<file path="src/rtl/round_robin_arbiter.sv">
// Round-robin arbiter with registered ownership and an optional hold-time limit.
// The one-hot grant is decoded from the registered owner index, so grant_o has
// no combinational path from request_i.

// Binary-tree one-hot decoder: each level splits every live node on one select
// bit, MSB first, so the leaves come out in natural index order.
module tree_decoder #(
    parameter int N = 4,
    parameter int W = 2
) (
    input  logic         enable_i,
    input  logic [W-1:0] select_i,
    output logic [N-1:0] onehot_o
);

    for (genvar l = 0; l < W; l++) begin : g_lvl
        logic [(2**(l+1))-1:0] node;
        for (genvar j = 0; j < 2**l; j++) begin : g_node
            logic parent;
            if (l == 0) begin : g_root
                assign parent = enable_i;
            end else begin : g_inner
                assign parent = g_lvl[l-1].node[j];
            end
            assign node[2*j]   = parent & ~select_i[W-1-l];
            assign node[2*j+1] = parent &  select_i[W-1-l];
        end
    end

    assign onehot_o = g_lvl[W-1].node[N-1:0];

    // Leaves beyond N are unreachable because the index never exceeds N-1.
    if (N < 2**W) begin : g_spare
        logic unused_leaves;
        assign unused_leaves = ^g_lvl[W-1].node[(2**W)-1:N];
    end

endmodule

module round_robin_arbiter #(
    parameter  int REQUESTERS = 4,
    parameter  int MAX_HOLD   = 0,
    localparam int IDX_W      = $clog2((REQUESTERS > 2) ? REQUESTERS : 2)
) (
    input  logic                  clk_i,
    input  logic                  rst_ni,
    input  logic [REQUESTERS-1:0] request_i,
    output logic [REQUESTERS-1:0] grant_o,
    output logic [IDX_W-1:0]      grant_index_o,
    output logic                  busy_o,
    output logic                  timeout_o
);

    // Counter only has to reach MAX_HOLD-1 before the revoke fires.
    localparam int              HOLD_W    = (MAX_HOLD < 2) ? 1 : $clog2(MAX_HOLD);
    localparam bit              HOLD_EN   = (MAX_HOLD != 0);
    localparam logic [HOLD_W-1:0] HOLD_LAST = HOLD_EN ? HOLD_W'(MAX_HOLD - 1) : '0;
    localparam logic [IDX_W-1:0]  IDX_LAST  = IDX_W'(REQUESTERS - 1);

    typedef enum logic {IDLE, GRANT} state_t;

    state_t              state_q, state_d;
    logic [IDX_W-1:0]    ptr_q, ptr_d;
    logic [IDX_W-1:0]    idx_q, idx_d;
    logic [HOLD_W-1:0]   hold_q, hold_d;
    logic                timeout_q, timeout_d;

    logic [REQUESTERS-1:0] hi_mask;
    logic [REQUESTERS-1:0] req_hi;
    logic [REQUESTERS-1:0] cand;
    logic [REQUESTERS-1:0] cand_low;
    logic [IDX_W-1:0]      win_idx;
    logic [IDX_W-1:0]      idx_next;
    logic                  owner_req;

    // Positions at or above the pointer win before the wrapped-around ones.
    for (genvar i = 0; i < REQUESTERS; i++) begin : g_hi
        assign hi_mask[i] = (ptr_q <= IDX_W'(i));
    end

    assign req_hi   = request_i & hi_mask;
    assign cand     = (|req_hi) ? req_hi : request_i;
    assign cand_low = cand & (~cand + REQUESTERS'(1));

    // Encode the isolated lowest set bit into a binary index.
    for (genvar b = 0; b < IDX_W; b++) begin : g_enc
        logic [REQUESTERS-1:0] bit_mask;
        for (genvar i = 0; i < REQUESTERS; i++) begin : g_m
            assign bit_mask[i] = 1'((i >> b) & 1);
        end
        assign win_idx[b] = |(cand_low & bit_mask);
    end

    // Pointer wraps at REQUESTERS, not at the power of two.
    assign idx_next  = (idx_q == IDX_LAST) ? '0 : idx_q + IDX_W'(1);

    // grant_o is the owner's one-hot while busy, so this isolates its request.
    assign owner_req = |(request_i & grant_o);

    // State and datapath registers; reset clears everything asynchronously.
    always_ff @(posedge clk_i or negedge rst_ni) begin
        if (!rst_ni) begin
            state_q   <= IDLE;
            ptr_q     <= '0;
            idx_q     <= '0;
            hold_q    <= '0;
            timeout_q <= 1'b0;
        end else begin
            state_q   <= state_d;
            ptr_q     <= ptr_d;
            idx_q     <= idx_d;
            hold_q    <= hold_d;
            timeout_q <= timeout_d;
        end
    end

    // Arbitrate in IDLE; in GRANT watch for release first, then the hold limit.
    always_comb begin
        state_d   = state_q;
        ptr_d     = ptr_q;
        idx_d     = idx_q;
        hold_d    = hold_q;
        timeout_d = 1'b0;
        unique case (state_q)
            IDLE: begin
                if (|request_i) begin
                    state_d = GRANT;
                    idx_d   = win_idx;
                    hold_d  = '0;
                end
            end
            GRANT: begin
                if (!owner_req) begin
                    state_d = IDLE;
                    ptr_d   = idx_next;
                end else if (HOLD_EN && (hold_q == HOLD_LAST)) begin
                    state_d   = IDLE;
                    ptr_d     = idx_next;
                    timeout_d = 1'b1;
                end else if (HOLD_EN) begin
                    hold_d = hold_q + HOLD_W'(1);
                end
            end
            default: state_d = IDLE;
        endcase
    end

    assign busy_o        = (state_q == GRANT);
    assign grant_index_o = idx_q;
    assign timeout_o     = timeout_q;

    tree_decoder #(
        .N (REQUESTERS),
        .W (IDX_W)
    ) u_dec (
        .enable_i (busy_o),
        .select_i (idx_q),
        .onehot_o (grant_o)
    );

endmodule

</file>
<file path="config.mk">
export PLATFORM = asap7
export DESIGN_NAME = round_robin_arbiter
export DESIGN_NICKNAME = d
export VERILOG_FILES = /design/src/rtl/round_robin_arbiter.sv
export SDC_FILE = /design/constraint.sdc
export NUM_CORES = 1
export LEC_CHECK = 0
export BUFFER_PORTS_ARGS = -buffer_cell BUFx4_ASAP7_75t_R
export CORE_AREA = 2 2 6.1 6.3
export CORNER = BC
export DETAILED_ROUTE_END_ITERATION = 7
export DIE_AREA = 0 0 8.1 8.3
export PLACE_DENSITY = 0.66
export SYNTH_ARGS = -nofsm -noshare
export SYNTH_HDL_FRONTEND = slang
export SYNTH_SLANG_ARGS = --single-unit
</file>
<file path="constraint.sdc">
# times in ps, capacitances in fF
create_clock -name clk_i -period 165 [get_ports clk_i]
set_input_delay 8.25 -clock clk_i [delete_from_list [all_inputs] [get_ports clk_i]]
set_output_delay 8.25 -clock clk_i [all_outputs]
set_load 2 [all_outputs]
</file>
== Yosys cells after proc, flatten, opt, wreduce, memory -nomap -nowiden ==
Index checks and enable logic that the tools add are counted.
Operators by class
  $add $sub $neg: 2
  $lt $le $gt $ge: 3
  equal/unequal tests: 1
  muxes and demuxes: 5
  bitwise operators: 14
  reductions and logical operators: 7
Operators with widths (number)
  4-bit AND: 3
  4-bit OR reduction: 3
  1-bit AND: 6
  4-bit by 1-bit adder with 4-bit output, second input constant: 1
  2-bit by 1-bit <= comparator with 1-bit output, second input constant: 2
  4-bit two-way mux: 1
  1-bit NOT: 4
  4-bit NOT: 1
  2-bit AND reduction: 2
  2-bit OR reduction: 2
  2-bit by 1-bit adder with 2-bit output, second input constant: 1
  2-bit == test, second input constant: 1
  2-bit <= comparator, second input constant: 1
  1-bit two-way mux: 2
  2-bit two-way mux: 1
  1-bit case mux with 2 select lines: 1
Storage, ports and cells
  register bits after elaboration: 5
  bits of input ports: 6
  output and inout port bits: 8
  logic and storage cells: 35

== Depth between registers and ports, before layout ==
Gate-level depths: netlist of the first run.
  word-level depth: 8
  gate-level depth with buffers: 5
  depth with buffers taken out: 4

== Cells and area by module ==
From an unflattened synthesis of the first run, not the netlist that was laid out.
Unflattened totals
  cell total of the unflattened synthesis: 45
  area total of the unflattened synthesis: 5.774 um^2
By module, submodules not included
  round_robin_arbiter: times used 1, cells each 39, area an instance 5.263 um^2, sequential area each 1.895 um^2
  tree_decoder: times used 1, cells each 6, area an instance 0.510 um^2, sequential area each 0.000 um^2

== Least setup slack after synthesis of the first run ==
OpenSTA, ideal clock, no wires.
  path kind: register -> register
  from: register idx_q[1], in the netlist grant_index_o[1]
  to: register ptr_q[1]
  setup time: 15.2 ps
  arrival: 129.8 ps
  required time: 149.8 ps
  slack: 20.1 ps
  cell stages (with the launch flop): 5
  path buffers: 0
  period minus slack after synthesis: 144.9 ps
  cell sequence: DFFASRHQNx1 > INVx2 > OA211x2 > OA211x2 > AOI21x1
On the way
  longest elaborated chain between the ends: 7
  elaborated cells on any way between the ends: 14
  those cells by class: 1 x add/sub; 1 x eq/ne; 1 x mux; 9 x bitwise; 2 x reduce/logical
RTL lines
  from (decl): line 64  | logic [IDX_W-1:0] idx_q, idx_d;
  from (signal assigned): line 111  | idx_q <= idx_d;
  1-bit NOT: line 25  | assign node[2*j] = parent & ~select_i[W-1-l];
  1-bit AND: line 25
  1-bit AND (on tied branches): line 25, 26
  4-bit AND: line 98  | assign owner_req = |(request_i & grant_o);
  4-bit OR reduction: line 98
  1-bit NOT (no source line)
  2-bit AND reduction (no source line)
  to (signal assigned): line 110  | ptr_q <= ptr_d;
  to (decl): line 63  | logic [IDX_W-1:0] ptr_q, ptr_d;
Parallel ways exist; a longest one is shown, timed or not.
A chain may end at the register's enable or synchronous reset.

== Final worst setup path of the first run ==
  from: register idx_q[0], in the netlist grant_index_o[0]
  to: register ptr_q[1]
On the way
  longest elaborated chain between the ends: 6
  elaborated cells on any way between the ends: 12
  those cells by class: 1 x add/sub; 1 x eq/ne; 1 x mux; 7 x bitwise; 2 x reduce/logical
RTL lines (line)
  1-bit NOT: 25
  1-bit AND: 25
  4-bit AND: 98
  4-bit OR reduction: 98
  1-bit NOT (no source line)
  2-bit AND reduction (no source line)
Parallel ways exist; a longest one is shown, timed or not.

==> impl_metrics.env, run 1 <==
export IMPL_status="complete, no violations"
export IMPL_synthCells=47
export IMPL_max_freq_mhz=6450
export IMPL_die_area_um2=67.2
export IMPL_clockPowerShare=0.111
export IMPL_track_usage=0.0255
export IMPL_multi_input_area_um2=3.11
export IMPL_io_buffers=12
export IMPL_rr_startpoint="grant_index_o[0]"
export IMPL_m2_usage=0.0452
export IMPL_clk_latency_ps=26
export IMPL_die_w_um=8.10
export IMPL_fp_coreArea_um2=16.2
export IMPL_drive_above_1_share=0.457
export IMPL_cts_reportedPaths_clkPinSlew_ps=8
export IMPL_mostFrequentLayoutCell="BUFx4"
export IMPL_synth_fa_ha_area_frac=0
export IMPL_cts_root_buf="BUFx2"
export IMPL_place_inst=92
export IMPL_m4_usage=0.0150
export IMPL_route_m3_wl_um=67
export IMPL_grt_pass1_vias=472
export IMPL_tightestPinTransition_ps=43.7
export IMPL_cts_sinks=5
export IMPL_grt_busiest_layer="M3"
export IMPL_grt_overflow_total=0
export IMPL_worstPathArrival_ps=167
export IMPL_final_setup_viol_count=0
export IMPL_synth_warnings=1
export IMPL_regArea_um2=1.90
export IMPL_chipHeight_um=8.30
export IMPL_rows=15
export IMPL_skew_ps=0.917
export IMPL_cpPeakStageDelay_ps=48
export IMPL_leakagePower_nw=4.20
export IMPL_ff2ff_setup_slack_ps=10
export IMPL_cts_buffer_depth=2
export IMPL_maxSlewViolCount=0
export IMPL_grt_max_degree=8
export IMPL_avgViaCountPerCell=4.86
export IMPL_combinationalPowerShare=0.625
export IMPL_route_detailed_drc=0
export IMPL_pwr_share_seq=0.264
export IMPL_grt_pass1_wl_um=215
export IMPL_synthXorXnorAreaFrac=0.0282
export IMPL_cap_violations=0
export IMPL_r2r_end="ptr_q[1]"
export IMPL_wl_m4_um=9
export IMPL_period_share=0.940
export IMPL_fin_cells=100
export IMPL_power_density_nw_per_um2=53100
export IMPL_synth_compound_area_frac=0.315
export IMPL_cts_resized=0
export IMPL_place_gp_congestion=0.518
export IMPL_cp_required_ps=177
export IMPL_layout_common_cells="12 x BUFx4, 6 x INVx1, 6 x BUFx2, 5 x DFFASRHQNx1, 5 x TIEHIx1"
export IMPL_synth_avg_cell_area_um2=0.121
export IMPL_drt_iter0_drc=7
export IMPL_drt_wirelength_per_cell_um=1.31
export IMPL_cp_common_cell="OA211x2"
export IMPL_synth_seq_cells=5
export IMPL_switching_share=0.391
export IMPL_period_needed_ps=155
export IMPL_internal_power_w=0.000273
export IMPL_drt_m2_wl_um=48
export IMPL_ant_nets=0
export IMPL_rsz0062_at_grt="no"
export IMPL_dr_pass1_iters=2
export IMPL_io_pins=14
export IMPL_cp_cell_sequence="BUFx3, NAND2x1, OA211x2, OA211x2, AOI21x1"
export IMPL_hold_viol=0
export IMPL_diodes=0
export IMPL_yosys_area_share_simple=0.203
export IMPL_cts_tree="built"
export IMPL_fin_setup_tns_ps=0
export IMPL_p_sw_w=0.000175
export IMPL_critPathKind="flop to flop"
export IMPL_setup_worst_path_start="grant_index_o[0]"
export IMPL_synth_seq_area_share=0.333
export IMPL_start_util=0.351
export IMPL_vias=486
export IMPL_syn_area_um2=5.69
export IMPL_vdd_drop_max_mv=6.44
export IMPL_end_kind="flop"
export IMPL_drt_total_wl_um=131
export IMPL_area_delta_synth_final_pct=48.5
export IMPL_synth_comb_area_leader="compound AO/OA/AOI/OAI gates"
export IMPL_slew_headroom=0.864
export IMPL_yosysUniqueCellTypes=21
export IMPL_start_kind="flop"
export IMPL_final_nets=77
export IMPL_cts_buffers=3
export IMPL_num_fill_cells=100
export IMPL_hp_class="input pin to async pin"
export IMPL_gr_usage_m3=0.0534
export IMPL_cp_max_fo=4
export IMPL_dpl_hpwl_um=113
export IMPL_r2r_cells=5
export IMPL_crit_slowest_cell="DFFASRHQNx1"
export IMPL_htree_levels=1
==> registers in the layout, summed over array words and instances, names as in the netlist <==
name           cells
busy_o             1
ptr_q              2
grant_index_o      2
==> synthesized netlist by cell type <==
master       instances  share of area
OA21x2               2          0.036
OR3x1                2          0.031
OA22x2               1          0.026
XNOR2x2              1          0.028
AO21x2               1          0.018
NAND2x1              4          0.062
DFFASRHQNx1          5           0.33
NOR2x1               3          0.046
BUFx2                1          0.013
INVx2                2          0.021
OA211x2              4          0.082
AO21x1               2          0.031
OR4x1                1          0.018
AND3x1               3          0.046
TIELOx1              1         0.0077
OAI21x1              2          0.041
AOI21x1              2          0.041
AO32x1               2          0.041
INVx1                6          0.046
TIEHIx1              1         0.0077
BUFx6f               1          0.026
==> through the flow <==
step	hold WS, ps	utilization	instance area [um^2]	total power (W)	setup slack, ps
after CTS	3.93	0.511	8.27	0.000438	0.149
after global routing	2.46	0.522	8.44	0.000466	5.09
after global placement	8.77	0.484	7.83	0.000385	17.0
after detailed placement	8.90	0.484	7.83	0.000387	18.3
after floorplan	-8.65	-	5.86	0.000314	20.1
final	4.37	0.522	8.44	0.000448	9.93
==> area by class of cell <==
| class | instances | share of cell area |
|---|---|---|
| tap | 30 | 0.104 |
| sequential | 5 | 0.225 |
| clock buffer | 4 | 0.0345 |
| multi-input combinational | 30 | 0.368 |
| tie | 6 | 0.0311 |
| timing repair buffer | 17 | 0.193 |
| inverter | 8 | 0.0449 |
==> critical path, delay by kind of cell, from the launching register on <==
family / cells / cell delay [ps]
AOI/OAI and AO/OA: 3 / 66
DFF: 1 / 48
and+or+nand+nor: 1 / 6
buffers and inverters: 1 / 20
==> power groups by stage <==
stage                     Sequential, W  Clock (W)  Combinational (W)
after global routing           0.000120  0.0000542           0.000291
after global placement         0.000124          0           0.000261
after floorplan                0.000113          0           0.000201
after CTS                      0.000123  0.0000507           0.000264
after detailed placement       0.000124          0           0.000262
final                          0.000118  0.0000497           0.000280
==> worst max path at each step <==
stage / end / slack (ps) / depth (start not counted)
floorplan: ptr_q[1] / 20 / 4
global placement: ptr_q[1] / 17 / 4
detailed placement: ptr_q[1] / 18 / 4
CTS: grant_o[1] / 0.1 / 4
global route: ptr_q[1] / 5 / 5
finish: ptr_q[1] / 10 / 5
==> logic make-up after synthesis <==
kind of cell,count (synthesis)
and+or+nand+nor,13
buffers and inverters,10
AOI/OAI and AO/OA,16
other,2
xor gates and xnor gates,1
DFF,5
==> routing by layer <==
| layer | vias to the layer above | share of wire |
|---|---|---|
| M7 | - | 0 |
| M5 | 0 | 0.038 |
| M3 | 25 | 0.51 |
| M2 | 248 | 0.37 |
| M4 | 13 | 0.069 |
| M1 | 200 | - |
| M6 | 0 | 0 |
==> repair_timing <==
action	in CTS	in global routing
hold endpoints to repair	5	0
setup buffers	0	2
hold buffers	2	0
endpoints found under the setup margin	0	2
No activity file was read; power rests on OpenSTA's default activity.
==> run 2, diff against run 1 <==
--- a/config.mk
+++ b/config.mk
@@ -6,10 +6,10 @@
 export NUM_CORES = 1
 export LEC_CHECK = 0
 export BUFFER_PORTS_ARGS = -buffer_cell BUFx4_ASAP7_75t_R
-export CORE_AREA = 2 2 6.1 6.3
+export CORE_AREA = 1 1 5.1 5.3
 export CORNER = BC
 export DETAILED_ROUTE_END_ITERATION = 7
-export DIE_AREA = 0 0 8.1 8.3
+export DIE_AREA = 0 0 6.1 6.3
 export PLACE_DENSITY = 0.66
 export SYNTH_ARGS = -nofsm -noshare
 export SYNTH_HDL_FRONTEND = slang
==> run 2 against run 1 <==
Cell count stayed put. First-iteration DRC count up 71%. Sequential power is essentially flat. Critical path type unchanged. Highest routed layer unchanged.
==> impl_metrics.env, run 2 (synthesis gave the netlist of run 1 again) <==
export IMPL_status="complete, no violations"
export IMPL_r2r_cells=5
export IMPL_cp_max_fo=4
export IMPL_final_setup_viol_count=0
export IMPL_die_w_um=6.10
export IMPL_rows=15
export IMPL_io_pins=14
export IMPL_place_gp_congestion=0.491
export IMPL_track_usage=0.0378
export IMPL_drt_wirelength_per_cell_um=1.10
export IMPL_power_density_nw_per_um2=52800
export IMPL_route_m3_wl_um=55
export IMPL_grt_overflow_total=0
export IMPL_htree_levels=1
export IMPL_cp_cell_sequence="BUFx3, NAND2x1, OA211x2, OA211x2, AOI21x1"
export IMPL_vias=492
export IMPL_die_area_um2=38.4
export IMPL_leakagePower_nw=4.20
export IMPL_drt_m2_wl_um=39
export IMPL_grt_pass1_vias=443
export IMPL_cpPeakStageDelay_ps=45
export IMPL_dr_pass1_iters=2
export IMPL_fp_coreArea_um2=16.4
export IMPL_place_area_um2=7.83
export IMPL_cts_tree="built"
export IMPL_clk_latency_ps=26
export IMPL_rsz0062_at_grt="no"
export IMPL_wl_m4_um=10
export IMPL_drive_above_1_share=0.457
export IMPL_crit_buf_inv=1
export IMPL_cp_required_ps=176
export IMPL_worstPathArrival_ps=162
export IMPL_final_area_um2=8.44
export IMPL_crit_slowest_cell="DFFASRHQNx1"
export IMPL_cts_reportedPaths_clkPinSlew_ps=9
export IMPL_cp_num_cells=5
export IMPL_critPathKind="flop to flop"
export IMPL_maxSlewViolCount=0
export IMPL_cts_buffers=3
export IMPL_vdd_drop_max_mv=7.34
export IMPL_skew_ps=1.02
export IMPL_cts_root_buf="BUFx2"
export IMPL_hp_class="input pin to async pin"
export IMPL_grt_max_degree=8
export IMPL_drt_total_wl_um=110
export IMPL_route_detailed_drc=0
export IMPL_area_delta_synth_final_pct=48.5
export IMPL_grt_pass1_wl_um=185
export IMPL_mostFrequentLayoutCell="BUFx4"
export IMPL_cts_sinks=5
export IMPL_dp_slack_ps=17.3
export IMPL_chipHeight_um=6.30
export IMPL_max_freq_mhz=6670
export IMPL_fin_setup_tns_ps=0
export IMPL_maxUsedRoutingLayer="M5"
export IMPL_crit_family="compound AO/OA/AOI/OAI gates"
export IMPL_dpl_hpwl_um=96.3
export IMPL_slew_headroom=0.866
export IMPL_cp_common_cell="OA211x2"
export IMPL_hold_viol=0
export IMPL_end_kind="flop"
export IMPL_start_kind="flop"
export IMPL_cap_violations=0
export IMPL_diodes=0
export IMPL_num_fill_cells=91
export IMPL_drt_iter0_drc=12
export IMPL_cts_resized=0
export IMPL_io_buffers=12
export IMPL_avgViaCountPerCell=4.92
export IMPL_period_share=0.909
export IMPL_fin_ws_ps=15.0
export IMPL_layout_common_cells="12 x BUFx4, 6 x INVx1, 6 x BUFx2, 5 x DFFASRHQNx1, 5 x TIEHIx1"
export IMPL_period_needed_ps=150
export IMPL_final_nets=77
export IMPL_ant_nets=0
export IMPL_cts_buffer_depth=2
export IMPL_tightestPinTransition_ps=42.8
export IMPL_start_util=0.347
## run 2: final timing paths
check | startpoint | endpoint | slack [ps]
setup / recovery | grant_index_o[0] | ptr_q[1] | 15
hold / removal | rst_ni | ptr_q[1] | 4
setup reg to reg | grant_index_o[0] | ptr_q[1] | 15
hold reg to reg | ptr_q[1] | ptr_q[1] | 48
max in group asynchronous | rst_ni | grant_index_o[0] | 149
min in group clk_i | request_i[0] | grant_index_o[0] | 12
## run 2: worst reg2reg max path, stage by stage (launching register included)
cell and delay, ps:
DFFASRHQNx1 45, BUFx3 19, NAND2x1 7, OA211x2 31
OA211x2 25, AOI21x1 10
## run 2: per-stage QoR
| step | hold WS [ps] | std cells | power, W | utilization |
|---|---|---|---|---|
| after detailed placement | 8.75 | 92 | 0.000384 | 0.477 |
| after floorplan | -8.65 | 51 | 0.000314 | - |
| final | 4.35 | 100 | 0.000446 | 0.515 |
| after global routing | 3.74 | 100 | 0.000461 | 0.515 |
| after global placement | 8.68 | 92 | 0.000383 | 0.477 |
| after CTS | 4.55 | 98 | 0.000434 | 0.504 |
## run 2: repair_timing
item                                   4_1_cts  5_1_grt
endpoints found under the hold margin        5        0
hold buffers                                 2        0
setup endpoints to repair                    0        1
setup buffers                                0        2
## run 2: cell type report
class | count | area [um^2] | area share
multi-input cells | 30 | 3.11 | 0.368
flip-flops and latches | 5 | 1.90 | 0.225
repair buffers | 17 | 1.63 | 0.193
well taps | 30 | 0.875 | 0.104
inverters | 8 | 0.379 | 0.0449
clock buffers | 4 | 0.292 | 0.0345
tie cells | 6 | 0.262 | 0.0311
## run 2: report_power, final
part	switching (W)	internal, W	total, W	leakage (nW)
logic	0.000121	0.000159	0.000280	3.44
registers	0.0000341	0.0000826	0.000117	0.589
clock network	0.0000178	0.0000317	0.0000495	0.174
total	0.000173	0.000273	0.000446	4.20
## run 2: layer usage
| metal | up-vias | track usage |
|---|---|---|
| M1 | 200 | - |
| M3 | 30 | 0.0716 |
| M4 | 10 | 0.0195 |
| M2 | 252 | 0.0796 |
| M5 | 0 | 0.0152 |
| M6 | 0 | 0 |
| M7 | - | 0 |
==> run 3, diff against run 2 <==
--- a/config.mk
+++ b/config.mk
@@ -10,7 +10,8 @@
 export CORNER = BC
 export DETAILED_ROUTE_END_ITERATION = 7
 export DIE_AREA = 0 0 6.1 6.3
-export PLACE_DENSITY = 0.66
+export MAX_ROUTING_LAYER = M5
+export PLACE_DENSITY = 0.68
 export SYNTH_ARGS = -nofsm -noshare
 export SYNTH_HDL_FRONTEND = slang
 export SYNTH_SLANG_ARGS = --single-unit
==> constraint.sdc (replaced) <==
# times in ps, capacitances in fF
create_clock -name clk_i -period 130 [get_ports clk_i]
set_input_delay 6.5 -clock clk_i [delete_from_list [all_inputs] [get_ports clk_i]]
set_output_delay 6.5 -clock clk_i [all_outputs]
set_load 2 [all_outputs]
==> run 3 against run 2 <==
The flow now finishes with violations (setup timing). Sequential power grew 17%. Power grew 38%. Worst hold slack lost 2.2 ps. Wire length grew 3.6%. Utilization grew 3.1 points. Highest routed layer unchanged.
==> impl_metrics.env, run 3 (synthesis gave the netlist of run 1 again) <==
export IMPL_grt_pass1_wl_um=193
export IMPL_cap_violations=0
export IMPL_avgViaCountPerCell=5.08
export IMPL_cts_reportedPaths_clkPinSlew_ps=9
export IMPL_fin_util=0.546
export IMPL_cts_buffer_depth=2
export IMPL_route_m3_wl_um=51
export IMPL_crit_slowest_cell="DFFASRHQNx1"
export IMPL_start_kind="flop"
export IMPL_die_area_um2=38.4
export IMPL_place_gp_congestion=0.501
export IMPL_cp_required_ps=142
export IMPL_cts_buffers=3
export IMPL_rows=15
export IMPL_maxSlewViolCount=0
export IMPL_place_area_um2=8.18
export IMPL_vdd_drop_max_mv=9.92
export IMPL_tightestPinTransition_ps=35.8
export IMPL_vias=533
export IMPL_chipHeight_um=6.30
export IMPL_hold_viol=0
export IMPL_layout_common_cells="8 x BUFx4, 8 x BUFx3, 6 x BUFx2"
export IMPL_drive_above_1_share=0.507
export IMPL_drt_wirelength_per_cell_um=1.09
export IMPL_worstPathArrival_ps=160
export IMPL_period_needed_ps=148
export IMPL_status="finished with violations"
export IMPL_clk_latency_ps=26
export IMPL_final_area_um2=8.95
export IMPL_leakagePower_nw=4.65
export IMPL_route_detailed_drc=0
export IMPL_dp_slack_ps=-15.6
export IMPL_area_delta_synth_final_pct=57.4
export IMPL_final_setup_viol_count=7
export IMPL_rsz0062_at_grt="yes"
export IMPL_hp_class="input pin to async pin"
export IMPL_cts_tree="built"
export IMPL_violations="setup timing"
export IMPL_dpl_hpwl_um=97.1
export IMPL_start_util=0.347
export IMPL_wl_m4_um=12
export IMPL_dr_pass1_iters=2
export IMPL_crit_buf_inv=1
export IMPL_io_buffers=12
export IMPL_fp_coreArea_um2=16.4
export IMPL_end_kind="flop"
export IMPL_power_density_nw_per_um2=68500
export IMPL_skew_ps=1.26
export IMPL_die_w_um=6.10
export IMPL_crit_family="compound AO/OA/AOI/OAI gates"
export IMPL_grt_max_degree=8
export IMPL_final_nets=82
export IMPL_drt_iter0_drc=4
export IMPL_track_usage=0.0521
export IMPL_period_share=1.14
export IMPL_io_pins=14
export IMPL_fin_ws_ps=-18.4
export IMPL_place_inst=96
export IMPL_drt_m2_wl_um=44
export IMPL_grt_overflow_total=0
export IMPL_cpPeakStageDelay_ps=46
export IMPL_grt_pass1_vias=488
export IMPL_drt_total_wl_um=114
export IMPL_cts_root_buf="BUFx2"
export IMPL_cts_sinks=5
export IMPL_max_freq_mhz=6740
export IMPL_htree_levels=1
export IMPL_cp_max_fo=4
export IMPL_critPathKind="flop to flop"
export IMPL_cp_common_cell="OA211x2"
export IMPL_cp_cell_sequence="BUFx3, NAND2x1, OA211x2, OA211x2, AOI21x1"
export IMPL_maxUsedRoutingLayer="M5"
export IMPL_fin_cells=105
export IMPL_diodes=0
export IMPL_slew_headroom=0.888
export IMPL_ant_nets=0
## run 3: cell types whose count changed in the layout (fill, tap and decap cells not counted)
cell | before | now
INVx2 | 2 | 3
INVx1 | 6 | 5
BUFx4 | 12 | 8
BUFx3 | 3 | 8
BUFx4f | 0 | 4
## run 3: power breakdown
group / internal [W] / switching, W / total, W
registers: 0.000105 / 0.0000319 / 0.000137
clock network: 0.0000402 / 0.0000229 / 0.0000632
logic: 0.000237 / 0.000177 / 0.000414
total: 0.000382 / 0.000232 / 0.000613
## run 3: per-layer routing
metal,GRT usage,vias up
M7,-,-
M6,-,0
M5,0.0272,0
M4,0.0218,11
M3,0.0675,35
M2,0.0832,277
M1,-,210
## run 3: tightest hold or removal path: stages
cell and delay [ps]:
BUFx2 10, BUFx4 16, BUFx2 17
## run 3: cell type report
class | instances | area (um^2)
clock buffer | 4 | 0.292
inverter | 8 | 0.394
timing repair buffer | 22 | 2.13
fill | 103 | 7.45
multi-input combinational | 30 | 3.11
tap | 30 | 0.875
tie | 6 | 0.262
sequential | 5 | 1.90
## run 3: what timing repair did
action                                  CTS  global route
hold buffers                              2             0
endpoints found under the setup margin    8             9
pin swaps                                 9             2
endpoints found under the hold margin     5             0
setup buffers                             3             0
resized for setup                         5             0
## run 3: metrics by stage
| step | hold slack [ps] | setup TNS (ps) | total power [W] |
|---|---|---|---|
| after floorplan | -10.4 | -39.7 | 0.000399 |
| final | 2.14 | -81.2 | 0.000613 |
| after global routing | 1.51 | -112 | 0.000635 |
| after global placement | 6.89 | -38.9 | 0.000518 |
| after detailed placement | 6.92 | -44.6 | 0.000520 |
| after CTS | 2.25 | -73.0 | 0.000615 |
## run 3: final timing paths
| path | start | endpoint | slack, ps | cells after the start |
|---|---|---|---|---|
| max | grant_index_o[0] | ptr_q[1] | -18 | 5 |
| min | rst_ni | ptr_q[1] | 2 | 3 |
| max reg2reg | grant_index_o[0] | ptr_q[1] | -18 | 5 |
| min reg2reg | busy_o | ptr_q[1] | 57 | 3 |
| max in group asynchronous | rst_ni | busy_o | 116 | 3 |
| min in group clk_i | request_i[0] | grant_index_o[1] | 12 | 3 |
